### src/rtl/ysyx22041405_pkg.sv
// Shared definitions for the write-back stage: load size codes and FIFO state encoding.
package ysyx22041405_pkg;

    localparam logic [7:0] MASK_BYTE  = 8'h01;
    localparam logic [7:0] MASK_HALF  = 8'h03;
    localparam logic [7:0] MASK_WORD  = 8'h0F;
    localparam logic [7:0] MASK_DWORD = 8'hFF;

    typedef enum logic [1:0] {
        ST_EMPTY = 2'd0,
        ST_ONE   = 2'd1,
        ST_FULL  = 2'd2
    } fifo_state_e;

endpackage

### src/rtl/ysyx22041405_ld_ext.sv
// Load alignment and sign/zero extension of a raw aligned memory word.
module ysyx22041405_ld_ext
    import ysyx22041405_pkg::*;
#(
    parameter int unsigned WIDTH = 32
) (
    input  logic [$clog2(WIDTH/8)-1:0] off,
    input  logic [WIDTH-1:0]           rdata,
    input  logic [7:0]                 mask,
    input  logic                       sext,
    output logic [WIDTH-1:0]           ld_data_c
);

    localparam int unsigned OFF_W = $clog2(WIDTH/8);

    logic [WIDTH-1:0] shifted;
    logic [WIDTH-1:0] keep;
    logic             sign;

    // Undefined codes and DWORD fall to full width, which is also WORD when WIDTH = 32.
    always_comb begin
        shifted   = rdata >> {off, 3'b000};
        keep      = '1;
        sign      = shifted[WIDTH-1];
        ld_data_c = '0;
        case (mask)
            MASK_BYTE: begin
                keep = WIDTH'(64'hFF);
                sign = shifted[7];
            end
            MASK_HALF: begin
                keep = WIDTH'(64'hFFFF);
                sign = shifted[15];
            end
            MASK_WORD: begin
                keep = WIDTH'(64'hFFFF_FFFF);
                sign = shifted[31];
            end
            default: begin
                keep = '1;
                sign = shifted[WIDTH-1];
            end
        endcase
        ld_data_c = (shifted & keep) | ((sext && sign) ? ~keep : '0);
    end

    logic unused_off_w;
    assign unused_off_w = ^OFF_W;

endmodule

### src/rtl/ysyx22041405_wbu_stage.sv
// Write-back stage: 2-entry skid FIFO holding precomputed results, committing to the regfile.
module ysyx22041405_wbu_stage
    import ysyx22041405_pkg::*;
#(
    parameter int unsigned WIDTH = 32,
    parameter int unsigned RA_W  = 5
) (
    input  logic             clk,
    input  logic             rst,
    input  logic             in_valid,
    output logic             in_ready,
    input  logic [WIDTH-1:0] in_pc,
    input  logic [WIDTH-1:0] in_alu_res,
    input  logic [WIDTH-1:0] in_dm_rdata,
    input  logic [RA_W-1:0]  in_rd,
    input  logic             in_rf_wen,
    input  logic             in_wb_sel,
    input  logic [7:0]       in_wb_mask,
    input  logic             in_sext,
    output logic             out_valid,
    input  logic             out_ready,
    output logic             rf_wen,
    output logic [RA_W-1:0]  rf_waddr,
    output logic [WIDTH-1:0] rf_wdata,
    output logic [WIDTH-1:0] commit_pc,
    output logic             fwd_valid,
    output logic [RA_W-1:0]  fwd_rd,
    output logic [WIDTH-1:0] fwd_data
);

    localparam int unsigned OFF_W = $clog2(WIDTH/8);

    fifo_state_e state, state_nxt;

    logic             push;
    logic             pop;
    logic             wr_ptr;
    logic             rd_ptr;
    logic [WIDTH-1:0] ld_data_c;
    logic [WIDTH-1:0] wb_data_c;

    logic [WIDTH-1:0] pc_q   [2];
    logic [WIDTH-1:0] data_q [2];
    logic [RA_W-1:0]  rd_q   [2];
    logic             wen_q  [2];

    ysyx22041405_ld_ext #(
        .WIDTH (WIDTH)
    ) u_ld_ext (
        .off       (in_alu_res[OFF_W-1:0]),
        .rdata     (in_dm_rdata),
        .mask      (in_wb_mask),
        .sext      (in_sext),
        .ld_data_c (ld_data_c)
    );

    assign wb_data_c = in_wb_sel ? ld_data_c : in_alu_res;
    assign push      = in_valid && in_ready;
    assign pop       = out_valid && out_ready;

    always_ff @(posedge clk or posedge rst) begin
        if (rst) begin
            state <= ST_EMPTY;
        end else begin
            state <= state_nxt;
        end
    end

    always_comb begin
        state_nxt = state;
        case (state)
            ST_EMPTY: if (push) state_nxt = ST_ONE;
            ST_ONE: begin
                if (push && !pop)      state_nxt = ST_FULL;
                else if (pop && !push) state_nxt = ST_EMPTY;
            end
            ST_FULL:  if (pop) state_nxt = ST_ONE;
            default:  state_nxt = ST_EMPTY;
        endcase
    end

    always_comb begin
        in_ready  = 1'b0;
        out_valid = 1'b0;
        rf_wen    = 1'b0;
        fwd_valid = 1'b0;
        rf_waddr  = rd_q[rd_ptr];
        rf_wdata  = data_q[rd_ptr];
        commit_pc = pc_q[rd_ptr];
        fwd_rd    = rd_q[rd_ptr];
        fwd_data  = data_q[rd_ptr];
        in_ready  = (state != ST_FULL);
        out_valid = (state != ST_EMPTY);
        fwd_valid = out_valid && wen_q[rd_ptr] && (rd_q[rd_ptr] != '0);
        rf_wen    = fwd_valid && out_ready;
    end

    always_ff @(posedge clk or posedge rst) begin
        if (rst) begin
            wr_ptr <= 1'b0;
            rd_ptr <= 1'b0;
        end else begin
            if (push) wr_ptr <= ~wr_ptr;
            if (pop)  rd_ptr <= ~rd_ptr;
        end
    end

    // Entry payload is not reset; EMPTY keeps it invisible.
    always_ff @(posedge clk) begin
        if (push) begin
            pc_q[wr_ptr]   <= in_pc;
            data_q[wr_ptr] <= wb_data_c;
            rd_q[wr_ptr]   <= in_rd;
            wen_q[wr_ptr]  <= in_rf_wen;
        end
    end

endmodule

### config.mk
export PLATFORM = asap7
export DESIGN_NAME = ysyx22041405_wbu_stage
export DESIGN_NICKNAME = d
export VERILOG_FILES = /design/src/rtl/ysyx22041405_pkg.sv /design/src/rtl/ysyx22041405_ld_ext.sv /design/src/rtl/ysyx22041405_wbu_stage.sv
export SDC_FILE = /design/constraint.sdc
export NUM_CORES = 1
export LEC_CHECK = 0
export ABC_AREA = 1
export BUFFER_PORTS_ARGS = -buffer_cell BUFx2_ASAP7_75t_R
export CORE_ASPECT_RATIO = 1.25
export CORE_UTILIZATION = 30
export CORNER = TC
export DETAILED_ROUTE_END_ITERATION = 10
export PLACE_DENSITY = 0.62
export SLEW_MARGIN = 20
export SYNTH_ARGS = -nofsm -noshare
export SYNTH_HDL_FRONTEND = slang
export SYNTH_SLANG_ARGS = --single-unit
### constraint.sdc
# times in ps, capacitances in fF
create_clock -name clk -period 409 [get_ports clk]
set_clock_uncertainty 5 [all_clocks]
set_input_delay 0 -clock clk [delete_from_list [all_inputs] [get_ports clk]]
set_output_delay 0 -clock clk [all_outputs]
set_load 3 [all_outputs]
* Yosys cells after proc, flatten, opt, wreduce, memory -nomap -nowiden
Memory sizes are Yosys's and may differ from the RTL's.
Cells that the tools add are included.
** Storage, ports and cells
- Memory bits (writable) :: 140
- Logic and storage cells :: 46
- Memories :: 4
- Bits in registers :: 4
- Output and inout port bits :: 110
- Input bits :: 116
** Memories
- data_q :: depth 2, width 32, read ports 1, clocked after memory_dff 0, write ports 1, line ysyx22041405_wbu_stage.sv:43 : logic [WIDTH-1:0] data_q [2];
- pc_q :: depth 2, width 32, read ports 1, clocked after memory_dff 0, write ports 1, line ysyx22041405_wbu_stage.sv:42 : logic [WIDTH-1:0] pc_q [2];
- rd_q :: depth 2, width 5, read ports 1, clocked after memory_dff 0, write ports 1, line ysyx22041405_wbu_stage.sv:44 : logic [RA_W-1:0] rd_q [2];
- wen_q :: depth 2, width 1, read ports 1, clocked after memory_dff 0, write ports 1, line ysyx22041405_wbu_stage.sv:45 : logic wen_q [2];
** Cells by class
- Reductions and logical operators :: 14
- Shift operators :: 1
- Bitwise operators :: 5
- Equality and inequality tests :: 8
- Muxes and demuxes :: 11
** Operator list (count)
- 2-to-1 mux 32 bit :: 2
- one-hot mux 32 bit (2 select lines) :: 1
- bitwise AND 32 bit :: 1
- inverter 32 bit :: 1
- bitwise OR 32 bit :: 1
- right shift 32 x 5 -> 32 bit :: 1
- equality test 8 x 1 -> 1 bit, second input constant :: 1
- equality test 8 x 2 -> 1 bit, second input constant :: 1
- logical AND 1 bit :: 8
- 2-to-1 mux 2 bit :: 4
- inequality test 2 bit, second input constant :: 3
- one-hot mux 2 bit (3 select lines) :: 1
- nonzero test 5 bit :: 1
- inequality test 3 bit, second input constant :: 1
- AND reduction 3 bit :: 1
- equality test 2 x 1 -> 1 bit, second input constant :: 1
- equality test 2 bit, second input constant :: 1
- zero test 1 bit :: 2
- zero test 2 bit :: 1
- 2-to-1 mux 1 bit :: 2
- inverter 1 bit :: 2
- one-hot mux 1 bit (2 select lines) :: 1
- nonzero test 2 bit :: 1

* Longest topological paths before layout
Gate-level depths: netlist of run 1.
- Word-level depth :: 7
- Gate-level depth with buffers :: 11
- Gate-level depth less buffers :: 10

* By module
Synthesis of run 1 repeated with hierarchy kept, for this count alone.
** Unflattened totals
- Cell total of the unflattened synthesis :: 986
- Area total of the unflattened synthesis :: 115.576 µm²
** By module, submodules not included
- ysyx22041405_wbu_stage :: area each 99.888 µm², cells an instance 820, times used 1, seq. area each 42.340 µm²
- ysyx22041405_ld_ext :: area each 15.688 µm², cells an instance 166, times used 1, seq. area each 0.000 µm²

* Worst setup path before layout of run 1
No wires, ideal clock.
- Kind :: register to register
- From :: register state[1]
- To :: memory data_q[0][6]
- Path buffers :: 2
- Stages on the path, launching flop included :: 9
- Arrival time :: 271.8 ps
- Clock period less this slack :: 296.9 ps
- Path slack :: 112.1 ps
- Setup time :: 20.1 ps
- Path through :: DFFASRHQNx1 -> INVx1 -> NAND2x1 -> AND3x1 -> BUFx2 -> INVx1 -> BUFx2 -> NOR2x1 -> AO21x1
** Between the ends
- Word-level cells in the longest chain between the ends :: 4
** Ends and longest elaborated chain
- start, declared :: line ysyx22041405_wbu_stage.sv:33 : fifo_state_e state, state_nxt;
- start signal, assigned :: line ysyx22041405_wbu_stage.sv:65 : state <= state_nxt;
- inequality test 2 bit :: line ysyx22041405_wbu_stage.sv:92 : in_ready = (state != ST_FULL);
- via in_ready :: line ysyx22041405_wbu_stage.sv:11 : output logic in_ready,
- logical AND 1 bit :: line ysyx22041405_wbu_stage.sv:58 : assign push = in_valid && in_ready;
- 2-to-1 mux 1 bit :: line ysyx22041405_wbu_stage.sv:110 : if (push) begin
- 2-to-1 mux 1 bit (not written as such) :: line ysyx22041405_wbu_stage.sv:112 : data_q[wr_ptr] <= wb_data_c;
- end, declared :: line ysyx22041405_wbu_stage.sv:43
The timed path passes the listed nets, and every way through them passes these cells.

* Worst setup path after layout of run 1
- From :: register state[0]
- To :: memory pc_q[1][5]
** Between the ends
- Word-level cells in the longest chain between the ends :: 4
** Ends and longest elaborated chain
- inequality test 2 bit :: line ysyx22041405_wbu_stage.sv:92
- logical AND 1 bit :: line ysyx22041405_wbu_stage.sv:58
- 2-to-1 mux 1 bit :: line ysyx22041405_wbu_stage.sv:110
- 2-to-1 mux 1 bit (not written as such) :: line ysyx22041405_wbu_stage.sv:111 : pc_q[wr_ptr] <= in_pc;
- end, declared :: line ysyx22041405_wbu_stage.sv:42
Every way passes these cells.

==> metrics, run 1 <==
final setup violating endpoints=0; drt initial violations=220; worst reg-to-reg setup slack=51 ps; Max FO, Critical Path=108; GRT Max-Usage Layer=M2; final-stage net count=1616; Critical Path Max Stage Delay=74 ps; crit path buf inv count=2; FF-to-FF Start=state[0]; n_diodes=0; total power=0.00317 W; PostCTS Resize Cnt=0; drt via density=5.81; WP data arrival=424 ps; gr ovfl total=0; Crit. path cell count=6; clock group share of total power=0.186; RR Endpoint=pc_q[1][5]; fin util=0.436; mapped cell area=114 um^2; Worst Hold Slack=-1.55 ps; Area Growth Syn to Fin=43.8%; ys flop type=DFFHQNx1; core region area=376 um^2; synth warn=1; largest net degree at the start of global routing=109; TNS Setup=0 ps; Total GRT Usage=0.0726; final hold vios=2; failing checks=hold timing; sequential area share after synthesis=0.371; CTS tree=done; fraction of layout cells with a size suffix above 1=0.477; Worst path slowest cell=DFFASRHQNx1; beginning of the critical path=state[0]; delay-heaviest family, CP=simple AND/OR/NAND/NOR gates; Power Dens Cells=19300 nW/um^2; Net Sw Frac=0.380; GR M2 Demand/Resource=0.154; die height=23.8 um; MaxCap Viol Count=0; dpl cells=about 1300; total wire length=2790 um; Tcrit/Tclk final=0.875; Skew-Pair Late Insertion Delay=78 ps; leakage power=about 130 nW; Mapped Avg Cell Area=around 0.12 um^2; # IOs=between 200 and 250; GRT M3 Usage=0.148; DR pass1 iterations=3; # clock sinks=144; clock slew at reported path FFs=~13 ps; min Tclk post-route=about 360 ps; max-slew violations=0; number of global-route vias before repair=8956; critical path class=register to register; Unique masters post-synth=29; crit path cell chain=NAND2x1, AND3x1, BUFx10, NOR2x1, AO21x1, BUFx2; CTS buffer count=17; Worst Reg-to-Reg Cells=6; Slew @ Worst Pin=223 ps; Worst setup EP type=register; post-synthesis sequential element count=144; worst setup margin=51.1 ps; Starting Density=0.304; Crit path required time=476 ps; combinational power share=0.515; GP Congestion=between 0.5 and 0.6; H-tree levels=4; Placement Setup Slack=88.8 ps; WL per Instance=around 1.7 um; row count=80; Hold Path Class=primary input to register; Via Count=9717; Mapped Cells=971; Remaining DRCs=0; FMAX=~2800 MHz; crit path to=pc_q[1][5]; die area=462 um^2; worst vdd ir=roughly 8100 uV; Setup crit start kind=register; Antenna Nets Post-Route=0; Die X-Extent=19.4 um; RSZ-0062 raised after global routing=false; CTS Root Buffer Type=BUFx8; Worst slew margin=0.304; Layout Cells excl Fill=1673; outcome=finished, violations left; GR Layer Usage M4=0.0291; Psw=0.00120 W; first-pass GRT wire length=4320 um; CTS Buffer Depth=2; Int Power=~0.0020 W; Buffers on Ports=225; FFs w/ async S/R, synth=0.0278; Post-DP HPWL=1860 um; Sequential Power Share=0.298
power by group through the flow:
stage | Combinational (W) | Clock [W] | Sequential [W]
final | 0.00163 | 0.000590 | 0.000945
after global routing | 0.00172 | 0.000614 | 0.000958
after CTS | 0.00159 | 0.000599 | 0.000954
after detailed placement | 0.00148 | 0 | 0.000966
after global placement | 0.00147 | 0 | 0.000964
after floorplan | 0.00120 | 0 | 0.000950
state kept, by name, indices dropped and copies added, names as in the netlist:
register / cells
data_q: 64
pc_q: 64
rd_q: 10
state: 2
wen_q: 2
rd_ptr: 1
wr_ptr: 1
how the worst min path moves through the flow:
stage,start,endpoint,slack (ps),cells past startpoint
final,in_alu_res[1],data_q[1][8],-2,6
after global routing,in_alu_res[1],data_q[1][8],-0.6,6
after CTS,in_alu_res[25],data_q[1][25],-42,5
after detailed placement,rst,rd_ptr,6,2
after global placement,rst,rd_ptr,6,2
after floorplan,rst,rd_ptr,-18,1
cell usage in the layout, fill, tap and decap left out, types with 8 or more instances in the layout:
cell        n
BUFx2     592
NOR2x1    194
AO21x1    173
DFFHQNx1  140
INVx1     110
AOI21x1    86
AND2x2     56
NAND2x1    36
BUFx16f    16
OAI21x1    15
OAI22x1    15
BUFx3      10
OA21x2      9
OR2x2       8
final cells by class:
class	count	area [um^2]
Multi-Input combinational cell	614	58.7
Clock inverter	7	0.656
Tap cell	160	4.67
Fill cell	1859	212
Timing Repair Buffer	605	44.7
Tie cell	4	0.175
Sequential cell	144	42.3
Inverter	114	5.23
Clock buffer	25	7.38
layer usage:
metal  vias to the layer above  wire [um]
M3                         485       1380
M6                           0          0
M5                           0         91
M4                          98        232
M1                        4110          -
M2                        5024       1090
M7                           -          0
kinds of logic after synthesis:
kind of cell | after synthesis | share of synthesized area
and+or+nand+nor | 305 | 0.236
DFF | 144 | 0.371
other | 1 | 0.000384
AOI/OAI and AO/OA | 307 | 0.277
xor gates and xnor gates | 2 | 0.00281
buffers and inverters | 212 | 0.113
what timing repair did:
action | CTS | global route
hold buffers | 261 | 104
setup buffers | 0 | 6
setup endpoints to repair | 0 | 23
endpoints found under the hold margin | 148 | 50
Yosys cell counts, types with 3 or more instances:
library cell / instances / share of area
OAI21x1: 15 / 0.015
AND2x2: 56 / 0.043
AND3x1: 3 / 0.0023
AOI21x1: 86 / 0.088
NOR2x1: 194 / 0.15
OR2x2: 8 / 0.0061
BUFx3: 4 / 0.0031
NAND2x1: 36 / 0.028
AO21x1: 173 / 0.13
OR3x1: 5 / 0.0038
OAI22x1: 15 / 0.019
DFFHQNx1: 140 / 0.36
AOI221x1: 5 / 0.0090
INVx1: 110 / 0.042
DFFASRHQNx1: 4 / 0.013
OA21x2: 9 / 0.0081
BUFx2: 90 / 0.058
OA211x2: 3 / 0.0031
tightest hold or removal path, cell delays in order:
cell	delay, ps
BUFx2	30
OAI21x1	14
AOI21x1	14
OAI21x1	9
NAND2x1	15
AOI21x1	11
stage by stage:
stage                     hold slack (ps)  area (um^2)
after floorplan                     -17.5          114
after detailed placement             5.60          129
after global placement               5.72          129
final                               -1.55          164
after CTS                           -42.4          156
after global routing               -0.614          164
Power figures use the tool's default switching activity.
==> run 2: changes to the inputs <==
REMOVE_ABC_BUFFERS = 1   (was unset)
==> run 2 against run 1 <==
  * The run now ends clean
  * Global-route usage is 0.069 points lower
  * Combinational power hardly changed
  * Cell count is 0.48% lower
  * Critical path depth is 2 lower
  * Die area stayed put
  * First-iteration DRC count is 12% lower
  * Clock power is 9.3% lower
  * Fmax is 8.0% lower
  * Sequential share of layout area is 0.24 points higher
  * Wire length is 1.4% lower
  * Critical endpoint is now rf_wdata[29]
  * Highest routed layer unchanged
==> metrics, run 2 (synthesized netlist as in run 1, its figures left out) <==
die height=roughly 24 um; Tcrit/Tclk final=0.951; M4 Wirelength=235 um; CTS Buffer Depth=2; crit path buf inv count=2; Die X-Extent=19.4 um; total wire length=2750 um; M2 WL=1080 um; CTS tree=done; # clock sinks=144; critical path class=register to primary output; n_diodes=0; area occupied by registers=42.3 um^2; min Tclk post-route=just under 400 ps; max-slew violations=0; WP data arrival=384 ps; commonest non-fill, non-tap cell in the layout=BUFx2; RSZ-0062 raised after global routing=false; worst hold path depth=6; Post-DP HPWL=1830 um; die area=about 460 um^2; leakage power=132 nW; clock slew at reported path FFs=~13 ps; Fillers=between 1500 and 2000; FMAX=2570 MHz; # IOs=about 230; Hold Path Class=primary input to register; dpl cell area=roughly 130 um^2; GP Congestion=around 0.53; Antenna Nets Post-Route=0; worst vdd ir=between 5000 and 6000 uV; final setup violating endpoints=0; Remaining DRCs=0; drt via density=5.80; Starting Density=0.304; gr ovfl total=0; Slew @ Worst Pin=~260 ps; MaxCap Viol Count=0; Max FO, Critical Path=77; Crit path required time=404 ps; Skew-Pair Late Insertion Delay=79 ps; Placement Setup Slack=approximately 94 ps; drt initial violations=slightly below 200; CTS Root Buffer Type=BUFx8; routed wl M3=1320 um; area of the multi-input gates=58.7 um^2; Total GRT Usage=0.0719; delay-heaviest family, CP=flip-flops; Setup crit start kind=register; Area Growth Syn to Fin=42.4%; outcome=finished, final reports clean; crit path cell chain=BUFx6f, NOR2x1, AO21x1, BUFx2; WL per Instance=approximately 1.7 um; fraction of layout cells with a size suffix above 1=0.474; Buffers on Ports=225; HP Start=in_dm_rdata[4]; Worst path slowest cell=DFFASRHQNx1; Worst Hold End=data_q[1][4]; Worst slew margin=0.174; RR Endpoint=pc_q[1][8]; final-stage net count=1608; DR pass1 iterations=3; Critical Path Max Stage Delay=101 ps; worst reg-to-reg setup slack=around 37 ps; row count=80; Via Count=9650; worst setup margin=20.1 ps; largest net degree at the start of global routing=109; fin util=0.432; Regs by FF count=data_q: 64 flops, pc_q: 64 flops, rd_q: 10 flops; FF-to-FF Start=state[0]; Worst setup EP type=primary output; Power Dens Cells=~19000 nW/um^2; Design Area, Final=162 um^2; PostCTS Resize Cnt=0; first-pass GRT wire length=4280 um; number of global-route vias before repair=9027; Worst Reg-to-Reg Cells=6; commonest cells after routing, fill and taps aside=BUFx2, NOR2x1, AO21x1, DFFHQNx1, INVx1; core region area=376 um^2; CTS buffer count=17; post-CTS setup buffers=0; final hold vios=0; H-tree levels=4
==> run 2: routing by layer <==
layer | GRT usage | vias up | share of wire
M7 | 0 | - | 0
M2 | 0.153 | 4972 | 0.39
M1 | - | 4094 | -
M6 | 0 | 0 | 0
M5 | 0.0232 | 0 | 0.039
M4 | 0.0296 | 108 | 0.085
M3 | 0.146 | 476 | 0.48
==> run 2: worst max-delay path by stage <==
stage,to,startpoint,depth (start not counted),slack (ps)
after CTS,fwd_valid,rd_ptr,7,32
after detailed placement,data_q[0][21],in_wb_sel,7,94
after global routing,rf_wdata[29],rd_ptr,4,1
after floorplan,data_q[0][1],state[1],6,-523
after global placement,data_q[0][18],in_wb_sel,7,97
final,rf_wdata[29],rd_ptr,4,20
==> run 2: cell type report <==
| cell class | count | share of cell area |
|---|---|---|
| Multi-Input combinational cell | 614 | 0.362 |
| Clock inverter | 5 | 0.00269 |
| Sequential cell | 144 | 0.261 |
| Timing Repair Buffer | 597 | 0.271 |
| Clock buffer | 27 | 0.0418 |
| Tap cell | 160 | 0.0287 |
| Tie cell | 4 | 0.00108 |
| Inverter | 114 | 0.0322 |
==> run 2: repair_timing <==
item	CTS	global route
hold buffers	264	98
hold endpoints to repair	148	47
setup endpoints to repair	0	0
==> run 2: report_power, final <==
group | leakage [nW] | switching [W] | total, W | internal, W
Combinational | 88.0 | 0.000864 | 0.00161 | 0.000743
Clock | 10.9 | 0.000188 | 0.000535 | 0.000347
Sequential | 32.8 | 0.000137 | 0.000951 | 0.000814
Total | 132 | 0.00119 | 0.00309 | 0.00190
==> run 2: worst min-delay path, stage by stage <==
cell and delay (ps):
BUFx2 15, AO21x1 20, AOI221x1 15, BUFx2 21, AOI21x1 9, BUFx2 17
==> run 2: per-stage QoR <==
| step | std cells | hold slack (ps) | power, W | setup TNS, ps |
|---|---|---|---|---|
| 2_1_floorplan | 876 | -17.5 | 0.00203 | -72137 |
| 5_1_grt | 1665 | -0.0884 | 0.00321 | 0 |
| 4_1_cts | 1567 | -42.0 | 0.00308 | 0 |
| 3_5_place_dp | 1271 | 2.79 | 0.00244 | 0 |
| 3_3_place_gp | 1271 | 2.46 | 0.00243 | 0 |
| 6_report | 1665 | 0.370 | 0.00309 | 0 |
==> run 3: changes to the inputs <==
--- a/config.mk
+++ b/config.mk
@@ -7,5 +7,5 @@
 export LEC_CHECK = 0
 export ABC_AREA = 1
-export BUFFER_PORTS_ARGS = -buffer_cell BUFx2_ASAP7_75t_R
+export BUFFER_PORTS_ARGS = -buffer_cell BUFx4_ASAP7_75t_R
 export CORE_ASPECT_RATIO = 1.25
 export CORE_UTILIZATION = 30
--- a/constraint.sdc
+++ b/constraint.sdc
@@ -4,3 +4,3 @@
 set_input_delay 0 -clock clk [delete_from_list [all_inputs] [get_ports clk]]
 set_output_delay 0 -clock clk [all_outputs]
-set_load 3 [all_outputs]
+set_load 5 [all_outputs]
==> run 3 against run 2 <==
  * Clock power grew 17%
  * Wire length shrank 0.44%
  * Sequential share of layout area shrank 0.90 points
  * Via count shrank 2.5%
  * Utilization grew 1.5 points
  * Die area is the same
  * First-iteration DRC count shrank 38%
  * Count of clock-buffer cells in the layout shrank 4
  * Design area grew 3.6%
  * Global-route usage grew 0.069 points
  * Non-clock buffer count shrank 32
  * Critical endpoint is now fwd_data[27]
==> metrics, run 3 (synthesized netlist as in run 1, its figures left out) <==
CTS tree=done; Buffers on Ports=225; Worst setup EP type=primary output; Int Power=0.00213 W; number of global-route vias before repair=8992; gr ovfl total=0; Slew @ Worst Pin=202 ps; GRT M3 Usage=0.146; die height=23.8 um; GR Layer Usage M4=0.0297; final setup violating endpoints=0; commonest cells after routing, fill and taps aside=BUFx2, BUFx4, NOR2x1, AO21x1, DFFHQNx1; WP data arrival=roughly 380 ps; Remaining DRCs=0; Worst Hold Slack=4.27 ps; GR M2 Demand/Resource=0.158; Worst Hold End=data_q[1][24]; Worst path slowest cell=DFFASRHQNx1; row count=80; delay-heaviest family, CP=flip-flops; outcome=finished, final reports clean; WL per Instance=1.68 um; area of the multi-input gates=58.7 um^2; CTS Hold Bufs=~260; drt via density=5.76; Antenna Nets Post-Route=0; CTS buffer count=17; Starting Density=0.304; max-slew violations=0; clock slew at reported path FFs=13 ps; crit path buf inv count=2; Setup crit start kind=register; critical path class=register to primary output; min Tclk post-route=about 390 ps; H-tree levels=4; RSZ-0062 raised after global routing=false; die area=462 um^2; Crit path required time=404 ps; fraction of layout cells with a size suffix above 1=0.462; largest net degree at the start of global routing=between 100 and 150; HP Start=in_dm_rdata[24]; TNS Setup=0 ps; commonest non-fill, non-tap cell in the layout=BUFx2; worst hold path depth=7; CTS Root Buffer Type=BUFx8; Net Sw Frac=0.395; Via Count=9413; # IOs=226; worst reg-to-reg setup slack=approximately 80 ps; Fillers=1918; PostCTS Resize Cnt=0; combinational power share=0.552; Power Dens Cells=20900 nW/um^2; clock group share of total power=0.178; worst vdd ir=6570 uV; final hold vios=0; FF-to-FF Start=state[0]; Sequential Power Share=0.270; Psw=between 0.001 and 0.0015 W; final-stage net count=between 1500 and 2000; MaxCap Viol Count=0; total wire length=2740 um; GRT Max-Usage Layer=M2; core region area=376 um^2; Die X-Extent=19.4 um; Total GRT Usage=0.0726; DR pass1 iterations=3; Hold Path Class=primary input to register; Worst Reg-to-Reg Cells=6; Worst slew margin=0.369; drt initial violations=120; Post-DP HPWL=between 1500 and 2000 um; # clock sinks=144; Skew-Pair Late Insertion Delay=78 ps; first-pass GRT wire length=4330 um; post-CTS setup buffers=0; n_diodes=0; FMAX=approximately 2600 MHz; crit path cell chain=BUFx6f, NOR2x1, AO21x1, BUFx4; RR Endpoint=pc_q[0][8]; Tcrit/Tclk final=0.944; CTS Buffer Depth=2; GP Congestion=0.533; leakage power=144 nW; Critical Path Max Stage Delay=94 ps; Regs by FF count=data_q: 64 flops, pc_q: 64 flops, rd_q: 10 flops; Area Growth Syn to Fin=47.5%; area occupied by registers=42.3 um^2; Max FO, Critical Path=76
run 3: cell types whose count changed in the layout (fill, tap and decap cells not counted):
cell and delta:
BUFx3 -1, BUFx10 -3, BUFx2 -257, BUFx24 +5, INVx6 +1, CKINVDCx5p33 +1, BUFx4 +225, BUFx4f -5
INVx5 +2
run 3: power groups by stage:
stage	Sequential [W]	Clock [W]	Combinational [W]
floorplan	0.000992	0	0.00120
global placement	0.000961	0	0.00182
detailed placement	0.000964	0	0.00183
CTS	0.000951	0.000636	0.00194
global route	0.000963	0.000650	0.00203
finish	0.000950	0.000627	0.00194
run 3: cell type report:
cell class                 count  area share
multi-input combinational    614       0.349
timing repair buffer         565       0.287
sequential                   144       0.252
clock buffer                  23      0.0458
inverter                     114      0.0311
tap                          160      0.0277
clock inverter                 9     0.00642
tie                            4     0.00104
run 3: worst min-delay path, delay by kind of cell:
family | cells | cell delay [ps]
simple gates | 1 | 13
compound gates | 3 | 25
buf+inv | 3 | 61
run 3: through the flow:
| step | setup slack [ps] | cells | instance area (um^2) | power, W | utilization |
|---|---|---|---|---|---|
| after detailed placement | 101 | 1270 | 135 | 0.00279 | 0.360 |
| after CTS | 32.9 | 1566 | 163 | 0.00353 | 0.435 |
| final | 23.1 | 1633 | 168 | 0.00352 | 0.448 |
| after global routing | 15.3 | 1633 | 168 | 0.00364 | 0.448 |
| after global placement | 102 | 1270 | 135 | 0.00279 | 0.360 |
| after floorplan | -534 | 876 | 106 | 0.00219 | - |
run 3: worst max-delay path by stage:
stage / from / end / slack, ps / depth (start not counted)
after floorplan: state[1] / data_q[0][1] / -534 / 6
after global placement: in_alu_res[0] / data_q[0][18] / 102 / 10
after detailed placement: in_alu_res[0] / data_q[1][17] / 101 / 10
after CTS: rd_ptr / commit_pc[4] / 33 / 4
after global routing: rd_ptr / rf_wdata[27] / 15 / 4
final: rd_ptr / fwd_data[27] / 23 / 4
run 3: metal layers:
metal	share of wire	wire, um
M2	0.40	1110
M3	0.48	1310
M4	0.079	216
M5	0.036	99
M6	0	0
M7	0	0
